File: src/rtl/gpi_ctrl.sv
// Debounced general-purpose input block: per-pin synchronizer, debounce counter,
// edge-selectable sticky event flags and a masked level interrupt behind a 4-register map.
module gpi_ctrl #(
  parameter int SYNC_STAGES     = 2,
  parameter int DEBOUNCE_CYCLES = 4
) (
  input  logic       clk,
  input  logic       reset_n,
  input  logic       rd_en,
  input  logic       wr_en,
  input  logic [1:0] addr,
  input  logic [7:0] data_in,
  output logic [7:0] data_out,
  input  logic [6:0] gpi_pins,
  output logic       irq
);

  localparam int         NUM_PINS = 7;
  localparam logic [7:0] CNT_LAST = 8'(DEBOUNCE_CYCLES - 1);

  localparam logic [1:0] ADDR_CTRL   = 2'd0;
  localparam logic [1:0] ADDR_EDGE   = 2'd1;
  localparam logic [1:0] ADDR_STATUS = 2'd2;
  localparam logic [1:0] ADDR_LEVEL  = 2'd3;

  logic [7:0]          ctrl;
  logic [NUM_PINS-1:0] edge_pol;
  logic [NUM_PINS-1:0] status;
  logic [NUM_PINS-1:0] status_next;
  logic [NUM_PINS-1:0] level;
  logic [NUM_PINS-1:0] level_next;
  logic [NUM_PINS-1:0] rise;
  logic [NUM_PINS-1:0] fall;
  logic [NUM_PINS-1:0] event_hit;
  logic [NUM_PINS-1:0] w1c;
  logic [NUM_PINS-1:0] sync_out;
  logic [NUM_PINS-1:0] sync_q [SYNC_STAGES];
  logic [7:0]          cnt [NUM_PINS];
  logic [7:0]          cnt_next [NUM_PINS];
  logic [7:0]          read_mux;
  logic                enable;

  assign enable   = ctrl[7];
  assign sync_out = sync_q[SYNC_STAGES-1];

  // Synchronizer chain keeps running while disabled so levels are clean at enable time.
  always_ff @(posedge clk) begin
    if (!reset_n) begin
      for (int s = 0; s < SYNC_STAGES; s++) sync_q[s] <= '0;
    end else begin
      sync_q[0] <= gpi_pins;
      for (int s = 1; s < SYNC_STAGES; s++) sync_q[s] <= sync_q[s-1];
    end
  end

  always_comb begin
    cnt_next   = cnt;
    level_next = level;
    rise       = '0;
    fall       = '0;
    for (int i = 0; i < NUM_PINS; i++) begin
      if (!enable) begin
        cnt_next[i]   = '0;
        level_next[i] = 1'b0;
      end else if (sync_out[i] != level[i]) begin
        if (cnt[i] == CNT_LAST) begin
          cnt_next[i]   = '0;
          level_next[i] = ~level[i];
          rise[i]       = ~level[i];
          fall[i]       = level[i];
        end else begin
          cnt_next[i] = cnt[i] + 8'd1;
        end
      end else begin
        cnt_next[i] = '0;
      end
    end
  end

  // A new event overrides a same-cycle write-1-to-clear of its flag.
  always_comb begin
    event_hit   = (rise & ~edge_pol) | (fall & edge_pol);
    w1c         = (wr_en && addr == ADDR_STATUS) ? data_in[NUM_PINS-1:0] : '0;
    status_next = (status & ~w1c) | event_hit;
  end

  always_ff @(posedge clk) begin
    if (!reset_n) begin
      level  <= '0;
      status <= '0;
      for (int i = 0; i < NUM_PINS; i++) cnt[i] <= '0;
    end else begin
      level  <= level_next;
      status <= status_next;
      for (int i = 0; i < NUM_PINS; i++) cnt[i] <= cnt_next[i];
    end
  end

  always_ff @(posedge clk) begin
    if (!reset_n) begin
      ctrl     <= '0;
      edge_pol <= '0;
    end else if (wr_en) begin
      if (addr == ADDR_CTRL) ctrl <= data_in;
      if (addr == ADDR_EDGE) edge_pol <= data_in[NUM_PINS-1:0];
    end
  end

  always_comb begin
    read_mux = '0;
    case (addr)
      ADDR_CTRL:   read_mux = ctrl;
      ADDR_EDGE:   read_mux = {1'b0, edge_pol};
      ADDR_STATUS: read_mux = {1'b0, status};
      ADDR_LEVEL:  read_mux = {1'b0, level};
      default:     read_mux = '0;
    endcase
  end

  // Read data samples pre-write register contents, so read+write returns the old value.
  always_ff @(posedge clk) begin
    if (!reset_n) data_out <= '0;
    else          data_out <= rd_en ? read_mux : 8'h00;
  end

  assign irq = enable & (|(status & ctrl[NUM_PINS-1:0]));

endmodule
File: config.mk
export PLATFORM = asap7
export DESIGN_NAME = gpi_ctrl
export DESIGN_NICKNAME = d
export VERILOG_FILES = /design/src/rtl/gpi_ctrl.sv
export SDC_FILE = /design/constraint.sdc
export NUM_CORES = 1
export LEC_CHECK = 0
export ABC_CLOCK_PERIOD_IN_PS = 170
export BUFFER_PORTS_ARGS = -buffer_cell BUFx2_ASAP7_75t_R
export CORE_MARGIN = 0.75
export CORE_UTILIZATION = 35
export CORNER = BC
export CTS_CLUSTER_SIZE = 40
export DETAILED_ROUTE_END_ITERATION = 12
export GPL_TIMING_DRIVEN = 0
export HOLD_SLACK_MARGIN = 15.0
export MAX_ROUTING_LAYER = M5
export SETUP_SLACK_MARGIN = 10.0
export SYNTH_ARGS = -nofsm -noshare
export SYNTH_HDL_FRONTEND = slang
export SYNTH_SLANG_ARGS = --single-unit
File: constraint.sdc
# times in ps, capacitances in fF
create_clock -name clk -period 170 [get_ports clk]
set_input_delay 34 -clock clk [delete_from_list [all_inputs] [get_ports clk]]
set_output_delay 34 -clock clk [all_outputs]
set_load 1 [all_outputs]
* Word level (Yosys, flattened, before mapping)
Memory sizes are Yosys's and may differ from the RTL's.
Cells that the tools add are included.
** Operators by class
- Muxes and demuxes :: 48
- Add/sub/neg operators :: 7
- Eq/ne operators :: 17
- Bitwise logic cells :: 27
- Reductions and logical operators :: 21
** Operator list (count)
- adder 8 x 1 -> 8 bit, second input constant :: 7
- equality test 8 x 2 -> 1 bit, second input constant :: 7
- 2-to-1 mux 1 bit :: 44
- one-hot mux 8 bit (4 select lines) :: 1
- AND 7 bit :: 4
- OR reduction 4 bit :: 7
- AND reduction 2 bit :: 11
- 2-to-1 mux 7 bit :: 3
- inverter 1 bit :: 16
- inverter 7 bit :: 2
- OR 7 bit :: 2
- inequality test 1 bit :: 7
- OR reduction 7 bit :: 1
- equality test 2 bit, second input constant :: 2
- equality test 2 x 1 -> 1 bit, second input constant :: 1
- logical NOT 2 bit :: 1
- OR 1 bit :: 2
- AND 1 bit :: 1
- logical AND 1 bit :: 1
** Storage, ports and cells
- Bits in registers :: 93
- Bits in writable memories :: 14
- Memories :: 1
- Output and inout port bits :: 9
- Bits of input ports :: 21
** Memories
- sync_q :: words 2, width 7, read ports 2, clocked after memory_dff 0, wr ports 2, line 37 : logic [NUM_PINS-1:0] sync_q [SYNC_STAGES];

* Logic depth before layout (Yosys ltp)
Gate-level depths: netlist of the first run.
- Depth after elaboration :: 7
- Gate-level depth with buffers :: 5
- Depth with buffers taken out :: 4

* Worst setup path before layout of the first run
OpenSTA, ideal clock, no wires.
- Path kind :: register to register
- Start point :: register cnt[8] (netlist name)
- End point :: register cnt[15] (netlist name)
- Buffers on the path :: 0
- Stages on the path, launching flop included :: 5
- Clock period less this slack :: 173.8 ps
- Path slack :: -3.8 ps
- Arrival time :: 158.9 ps
- Required time :: 155.1 ps
- Path through :: DFFHQNx1 > OR4x2 > OR4x1 > XOR2x2 > AND2x4
** On the way
- Word-level cells in the longest chain between the ends :: 2
- Elaborated cells on any way between the ends :: 3
- Classes of those cells :: 1 x add/sub; 1 x eq/ne; 1 x reduce/logical
** RTL lines
- start: declaration :: line 38 : logic [7:0] cnt [NUM_PINS];
- parallel branches: the longest is 2 deep, another holds adder 8 x 1 -> 8 bit
Several ways; the timed one is not identified.
A chain may end at the register's enable or synchronous reset.

* Final worst setup path of the first run
- Start point :: register status[2]
- End point :: output port irq
** On the way
- Word-level cells in the longest chain between the ends :: 3
** RTL lines
- start: declaration :: line 28 : logic [NUM_PINS-1:0] status;
- start signal: assignment :: line 94 : status <= status_next;
- AND 7 bit :: line 126 : assign irq = enable & (|(status & ctrl[NUM_PINS-1:0]));
- OR reduction 7 bit :: line 126
- AND 1 bit :: line 126
- end: declaration :: line 15 : output logic irq
Every way passes these cells.

==> out/summary.txt, run 1 <==
GR Overflow Total - 0
die area - 238 µm²
TritonCTS clock tree - done
Layout area overhead - 20.1%
clock network power share - 0.354
CTS Buffer Depth - 2
nets - 617
die extent in y - 15.4 µm
P_int - 1.31 mW
top_reg_cell synth - DFFHQNx1
total CTS buffers - 9
initial core utilization - 0.355
Yosys Warn Count - 1
Final Hold Violating Endpoints - 0
Final WS setup - -30.7 ps
Post-Route WL - 1.18 mm
RePlAce Congestion - 0.576
final antenna-violating net count - 0
pre-CTS setup slack - -9.49 ps
core area - 192 µm²
clock skew - 3.13 ps
placed inst area - 73.2 µm²
Synth Cell Area - 68.0 µm²
violated checks - negative setup slack
buffers plus inverters on the worst setup path - 1
Switching Share - 0.225
Max-Slew Margin vs Limit - 0.848
share of cells above drive strength 1 - 0.493
Synth top area share - 0.459
sequential fraction of the synthesis area - 0.459
Post-Synthesis Cells - 482
Rows - 51
pin count of the biggest net entering global routing - 17
Remaining DRCs - 0
Sw Pwr - 0.380 mW
ant diodes - 0
cell type with the largest total area after synthesis - DFFHQNx1
fin. max-slew vios - 0
CTS Root Cell - BUFx4
Reg clk slew, reported paths - 23 ps
number of global-route vias before repair - 4155
PD cells - 20700 mW/mm²
syn_area_per_cell - 0.141 µm²
Leak - 55.8 nW
first-pass GRT wire length - 1.91 mm
crit-path max FO - 3
syn_nets - 503
ordered cell list for the critical path - OA222x2 -> AND3x1 -> NOR2x1 -> BUFx3
Worst Path Class, Setup - flip-flop to output port
DRT iter0 DRCs - 117
Worst-Margin Slew - 48.6 ps
HP Class - input pin to flip-flop
Tcrit/Tclk final - 1.18
post-route design area - 81.7 µm²
fmax - 4980 MHz
Via density - 6.28
worst-skew pair later-pin latency - 49 ps
Vias - 4413
peak supply drop - 7260 µV
count leader, synth - DFFHQNx1
H-tree Lvls - 3
Max-Cap Viols - 0
FILL cells - 932
DRT Pass-1 Iters - 4
delay of the slowest critical-path stage - 46 ps
final setup vio count - 1
GRT Util Overall - 0.0799
top cells by count, synth - DFFHQNx1, INVx1, NAND2x1, AND3x1, AND2x2
ys async rst share - 0
startpoint types - flip-flop
number of library cell types mapped by synthesis - 30
DPL Wire Length - 802 µm
RSZ-0062 raised after global routing - yes
drt wl/cell - 1.68 µm
PortBufs - 29
area of the multi-input gates - 33.6 µm²
CP required - 136 ps
Flop pwr share - 0.573
status - finished with violations
top cells by area, synth - DFFHQNx1, NAND2x1, AND3x1
highest-delay cell along the critical path - DFFHQNx1
minimum clock period - 201 ps
Crit path arrival time - 167 ps
register area - 31.5 µm²
Logic pwr share - 0.073
Num Clock Sinks - 107
Seq cells post-synth - 107
Top Family by Delay on Critical Path - flip-flops
Design Power - 1.69 mW
chip width - 15.4 µm
Crit. End Element - output port
IO Pins - 30
[worst register-to-register path, stage by stage (launching register included)]
cell      delay, ps
DFFHQNx1         44
OR4x2            39
OR4x1            30
XOR2x2           26
AND2x4           13
[area by class of cell]
cell class / count / share of cell area
Buffer: 12 / 0.0112
Clock buffer: 14 / 0.0232
Clock inverter: 2 / 0.00179
Inverter: 53 / 0.0286
Multi-Input combinational cell: 310 / 0.411
Sequential cell: 107 / 0.385
Tap cell: 102 / 0.0364
Timing Repair Buffer: 103 / 0.102
[final timing paths]
kind                              startpoint  depth (start not counted)           end  slack, ps
worst max-delay path               status[2]                          4           irq        -31
worst min-delay path              data_in[4]                          3   edge_pol[4]         18
worst max register to register       cnt[51]                          4       cnt[55]         13
worst min register to register  sync_q[0][1]                          2  sync_q[0][8]         41
[cell families (layout without fill, tap and decap cells)]
kind of cell    after synthesis  after routing  share of synthesized area
simple gates                202            202                      0.296
flops                       107            107                      0.459
compound gates               81             81                      0.134
buf+inv                      65            184                     0.0478
xor+xnor                     27             27                     0.0637
[power by group through the flow]
| stage | clock network [mW] | registers [mW] | logic, mW |
|---|---|---|---|
| floorplan | 0 | 1.01 | 0.0773 |
| global placement | 0 | 1.01 | 0.105 |
| detailed placement | 0 | 1.01 | 0.105 |
| CTS | 0.611 | 0.969 | 0.119 |
| global route | 0.634 | 0.970 | 0.130 |
| finish | 0.598 | 0.969 | 0.123 |
[registers in the layout, indices dropped and copies added (netlist names)]
name and count:
data_out 8, ctrl 8, sync_q 14, status 7
level 7, edge_pol 7, cnt 56
[timing repair]
item | CTS | global route
hold buffers | 26 | 7
endpoints found under the hold margin | 32 | 8
setup buffers | 27 | 14
setup endpoints to repair | 9 | 38
resized for setup | 9 | 5
pin swaps | 5 | 9
[metal layers]
| metal | global-route usage | wire [µm] | up-vias | share of wire |
|---|---|---|---|---|
| M1 | - | - | 1864 | - |
| M5 | 0.0155 | 23 | 0 | 0.020 |
| M6 | - | 0 | 0 | 0 |
| M3 | 0.121 | 582 | 175 | 0.49 |
| M7 | - | 0 | - | 0 |
| M4 | 0.0209 | 69 | 17 | 0.059 |
| M2 | 0.142 | 502 | 2357 | 0.43 |
[through the flow]
| step | hold slack, ps | instances | util | setup TNS [ps] |
|---|---|---|---|---|
| floorplan | 33.5 | 482 | - | 0 |
| global placement | 41.4 | 613 | 0.382 | -53.2 |
| detailed placement | 41.6 | 613 | 0.382 | -61.6 |
| CTS | 15.2 | 682 | 0.416 | -36.1 |
| global route | 15.0 | 703 | 0.426 | -38.2 |
| finish | 17.9 | 703 | 0.426 | -30.7 |
[cells in the final DEF (no fill, tap or decap), drive strengths merged]
cell type / count
XOR2: 20
OA21: 13
OR5: 1
AO32: 7
OAI21: 13
OA222: 1
OA22: 2
NOR2: 10
INV: 55
OR2: 2
AND3: 47
DFFHQN: 107
BUF: 129
OA211: 35
NAND2: 51
AO21: 9
AND2: 43
OR4: 12
AND4: 14
OR3: 15
XNOR2: 7
AOI21: 1
NOR3: 7
Power figures use the tool's default switching activity.
==> run 2, diff against run 1 <==
- ABC_AREA: not set -> 1
==> out/summary.txt, run 2 <==
top_reg_cell synth - DFFHQNx1
most common cell after layout, fill and taps aside - DFFHQNx1
sequential fraction of the synthesis area - 0.416
HP Class - input pin to flip-flop
Logic pwr share - 0.077
setup TNS - -25.8 ps
GR Overflow Total - 0
violated checks - negative setup slack
nets - 665
Seq cells post-synth - 107
clock skew - 3.65 ps
DRT Pass-1 Iters - 2
GRT Util Overall - 0.0779
total CTS buffers - 9
IO Pins - 30
ys async rst share - 0
worst r2r src - ctrl[7]
register area - 31.2 µm²
startpoint types - flip-flop
chip width - 16.1 µm
post-route design area - 87.0 µm²
Hold Path Sink - sync_q[0][0]
Max-Cap Viols - 0
die extent in y - 16.1 µm
drt wl/cell - 1.61 µm
Top Family by Delay on Critical Path - compound AO/OA/AOI/OAI gates
area fraction in compound gates after synthesis - 0.150
Leak - 53.2 nW
placed inst area - 80.0 µm²
status - finished with violations
Yosys Warn Count - 1
PortBufs - 27
clock network power share - 0.335
Sw Pwr - 0.391 mW
RePlAce Congestion - 0.546
H-tree Lvls - 3
DRT iter0 DRCs - 57
Max-Slew Margin vs Limit - 0.764
count leader, synth - DFFHQNx1
top cells by area, synth - DFFHQNx1, NOR2x1, NAND2x1
instance count on the critical path - 5
syn_area_per_cell - 0.136 µm²
main combinational cell family by area after synthesis - simple AND/OR/NAND/NOR gates
TritonCTS clock tree - done
Vias - 4532
Crit path arrival time - 162 ps
P_int - 1.26 mW
Synth Cell Area - 75.0 µm²
Post-Route WL - 1.21 mm
worst reg2reg path depth - 5
fmax - 5110 MHz
Rows - 53
Simple-Gate Fraction of Synth Area - 0.320
crit-path max FO - 2
cell type with the largest total area after synthesis - DFFHQNx1
number of global-route vias before repair - 4432
Reg clk slew, reported paths - 23 ps
post-synthesis adder-cell area fraction - 0
PD cells - 19000 mW/mm²
commonest cells after routing, fill and taps aside - DFFHQNx1, BUFx2, INVx1, NOR2x1, NAND2x1
number of library cell types mapped by synthesis - 30
Worst-Margin Slew - 75.6 ps
minimum clock period - 196 ps
delay of the slowest critical-path stage - 42 ps
highest-delay cell along the critical path - DFFHQNx1
initial core utilization - 0.359
Flop pwr share - 0.588
Design Power - 1.65 mW
peak supply drop - 6340 µV
XOR/XNOR Fraction of Synth Area - 0.0535
Via density - 6.00
worst hold stages - 4
Synth top area share - 0.416
Post-Synthesis Cells - 550
max FFs per register - 56
Tcrit/Tclk final - 1.15
pin count of the biggest net entering global routing - 17
CP required - 136 ps
Layout area overhead - 16.1%
Num Clock Sinks - 107
capturing point of the worst reg2reg path - status[4]
worst-skew pair later-pin latency - 51 ps
Worst Path Class, Setup - flip-flop to output port
core area - 209 µm²
Switching Share - 0.237
Final Hold Violating Endpoints - 0
RSZ-0062 raised after global routing - yes
largest registers - cnt: 56 flops, sync_q: 14 flops
area of the multi-input gates - 39.9 µm²
WHS - 17.8 ps
share of cells above drive strength 1 - 0.347
CTS Buffer Depth - 2
DPL Wire Length - 876 µm
ant diodes - 0
final setup vio count - 1
most flop-heavy register - cnt
Reg2Reg Setup Slack - 14 ps
final antenna-violating net count - 0
syn_nets - 571
first-pass GRT wire length - 2.02 mm
Remaining DRCs - 0
ordered cell list for the critical path - INVx1 -> AO22x2 -> AOI211x1 -> AOI21x1 -> BUFx3
Hold Path Origin - gpi_pins[0]
fin. max-slew vios - 0
CTS Root Cell - BUFx4
die area - 260 µm²
Crit. End Element - output port
top cells by count, synth - DFFHQNx1, INVx1, NOR2x1, NAND2x1, AND2x2
Final WS setup - -25.8 ps
FILL cells - 998
buffers plus inverters on the worst setup path - 2
-- run 2: through the flow --
stage | worst slack, ps | std cells | utilization
2_1_floorplan | 16.0 | 550 | -
3_3_place_gp | -19.0 | 683 | 0.384
3_5_place_dp | -17.5 | 683 | 0.384
4_1_cts | -28.3 | 745 | 0.410
5_1_grt | -33.8 | 755 | 0.417
6_report | -25.8 | 755 | 0.417
-- run 2: worst max path at each step --
stage | start | end | slack, ps
final | ctrl[0] | irq | -26
after global routing | ctrl[0] | irq | -34
after CTS | ctrl[0] | irq | -28
after floorplan | cnt[32] | cnt[38] | 16
after global placement | reset_n | cnt[22] | -19
after detailed placement | reset_n | cnt[38] | -18
-- run 2: area by class of cell --
type,count,share of cell area
inverter,75,0.0385
clock buffer,13,0.0181
buffer,12,0.0163
tap,106,0.0355
multi-input combinational,356,0.458
timing repair buffer,83,0.0722
clock inverter,3,0.00251
sequential,107,0.359
-- run 2: layer usage --
layer / track usage / wire, µm / vias to the layer above
M1: - / - / 1954
M2: 0.134 / 538 / 2451
M3: 0.120 / 594 / 104
M4: 0.0224 / 58 / 23
M5: 0.0141 / 21 / 0
M6: - / 0 / 0
M7: - / 0 / -
-- run 2: logic make-up (layout without fill, tap and decap cells) --
group           after synthesis  count (layout)
buf+inv                      87             186
flops                       107             107
compound gates               95              95
simple gates                236             236
xor+xnor                     25              25
-- run 2: tightest hold or removal path, stage by stage --
cell and delay, ps:
BUFx2 10, BUFx2 12, BUFx2 12, AND2x2 13
-- run 2: power groups by stage --
stage | combinational, mW | sequential [mW] | clock, mW
floorplan | 0.0750 | 1.01 | 0
global placement | 0.0988 | 1.01 | 0
detailed placement | 0.0990 | 1.01 | 0
CTS | 0.123 | 0.969 | 0.564
global route | 0.134 | 0.971 | 0.592
finish | 0.127 | 0.970 | 0.553
-- run 2: timing repair --
action / 4_1_cts / 5_1_grt
setup buffers: 8 / 3
hold endpoints to repair: 34 / 10
resized for setup: 7 / 16
hold buffers: 38 / 7
endpoints found under the setup margin: 18 / 26
pin swaps: 3 / 5
==> run 3, diff against run 2 <==
- ABC_CLOCK_PERIOD_IN_PS: 170 -> 160
- clock period: 170 -> 160 ps (I/O delays scaled with it)
==> out/summary.txt, run 3 (synthesis results as in run 2) <==
ordered cell list for the critical path - INVx1 -> AO22x2 -> AOI211x1 -> AOI21x1 -> BUFx3
share of cells above drive strength 1 - 0.388
total CTS buffers - 9
Tcrit/Tclk final - 1.21
Reg clk slew, reported paths - 23 ps
clock skew - 3.26 ps
register area - 31.2 µm²
Worst-Margin Slew - 76.0 ps
commonest cells after routing, fill and taps aside - DFFHQNx1, BUFx2, INVx1, NOR2x1, NAND2x1
core area - 209 µm²
GR Overflow Total - 0
CTS Buffer Depth - 2
Via density - 6.00
H-tree Lvls - 3
violated checks - negative setup slack
nets - 676
largest registers - cnt: 56 flops, sync_q: 14 flops
CP required - 128 ps
Worst Path Class, Setup - flip-flop to output port
first-pass GRT wire length - 2.08 mm
IO Pins - 30
Crit path arrival time - 162 ps
CTS Root Cell - BUFx4
Remaining DRCs - 0
PortBufs - 27
drt wl/cell - 1.63 µm
DRT Pass-1 Iters - 3
HP Class - input pin to flip-flop
initial core utilization - 0.359
RSZ-0062 raised after global routing - yes
Vias - 4594
pre-CTS setup slack - -25.8 ps
chip width - 16.1 µm
final setup vio count - 2
most flop-heavy register - cnt
worst-skew pair later-pin latency - 51 ps
GRT Util Overall - 0.0805
final antenna-violating net count - 0
PD cells - 20500 mW/mm²
die extent in y - 16.1 µm
delay of the slowest critical-path stage - 43 ps
highest-delay cell along the critical path - DFFHQNx1
startpoint types - flip-flop
TritonCTS clock tree - done
max FFs per register - 56
most common cell after layout, fill and taps aside - DFFHQNx1
crit-path max FO - 2
FILL cells - 1041
number of global-route vias before repair - 4647
minimum clock period - 194 ps
Max-Cap Viols - 0
ant diodes - 0
peak supply drop - 9070 µV
fmax - 5150 MHz
die area - 260 µm²
DPL Wire Length - 895 µm
Leak - 56.4 nW
fin. max-slew vios - 0
Rows - 53
Crit. End Element - output port
fin util - 0.430
area of the multi-input gates - 40.9 µm²
status - finished with violations
Final Hold Violating Endpoints - 0
Post-Route WL - 1.25 mm
pin count of the biggest net entering global routing - 17
Num Clock Sinks - 107
Max-Slew Margin vs Limit - 0.763
DRT iter0 DRCs - 70
RePlAce Congestion - 0.565
Final WS setup - -34.1 ps
Design Power - 1.84 mW
Layout area overhead - 19.7%
## run 3: cell types whose count changed in the layout (fill, tap and decap cells not counted), moves of 2 or more
cell     delta
INVx1       -2
BUFx6f      +4
NAND2x2     +5
BUFx3       +5
NAND2x1     -5
NOR2x1     -13
INVx2       +2
BUFx2       +2
INVx3       -2
NOR2x2     +13
## run 3: report_power, final
group / total [mW] / switching, mW / internal (mW)
clock network: 0.665 / 0.341 / 0.325
registers: 1.03 / 0.0130 / 1.02
logic: 0.144 / 0.0707 / 0.0736
total: 1.84 / 0.424 / 1.41
## run 3: final timing paths
path         slack, ps      endpoint  cells after the start         start
min                 22     status[6]                      5    data_in[6]
min reg2reg         31  sync_q[0][8]                      1  sync_q[0][1]
max                -34           irq                      5       ctrl[0]
max reg2reg         -1       cnt[55]                      6       ctrl[7]
## run 3: per-stage QoR
stage | cells | setup TNS, ps | hold WS, ps | instance area [µm²]
floorplan | 550 | 0 | 32.0 | 75.3
global placement | 683 | -699 | 33.1 | 80.4
detailed placement | 683 | -843 | 33.1 | 80.4
CTS | 762 | -37.3 | 20.2 | 88.5
global route | 766 | -103 | 20.0 | 89.8
finish | 766 | -35.1 | 22.2 | 89.8
## run 3: cell type report
class,instances,share of cell area
Tap cell,106,0.0344
Timing Repair Buffer,94,0.0828
Clock inverter,2,0.00162
Inverter,75,0.0382
Buffer,12,0.0180
Multi-Input combinational cell,356,0.455
Clock buffer,14,0.0219
Sequential cell,107,0.348
## run 3: per-layer routing
layer / wire length [µm] / up-vias / global-route usage
M7: 0 / - / -
M6: 0 / 0 / -
M5: 28 / 0 / 0.0183
M4: 42 / 27 / 0.0187
M3: 642 / 93 / 0.129
M2: 534 / 2497 / 0.134
M1: - / 1977 / -
## run 3: critical path: cells and delay by family (launching register included)
family          cells  cell delay [ps]
flops               1               43
buf+inv             2               24
compound gates      3               44
## run 3: timing repair
action / in CTS / in global routing
hold buffers: 46 / 0
gates resized for setup: 29 / 19
pin swaps: 29 / 18
endpoints found under the hold margin: 37 / 0
gates cloned: 0 / 1
setup endpoints to repair: 40 / 60
setup buffers: 17 / 3
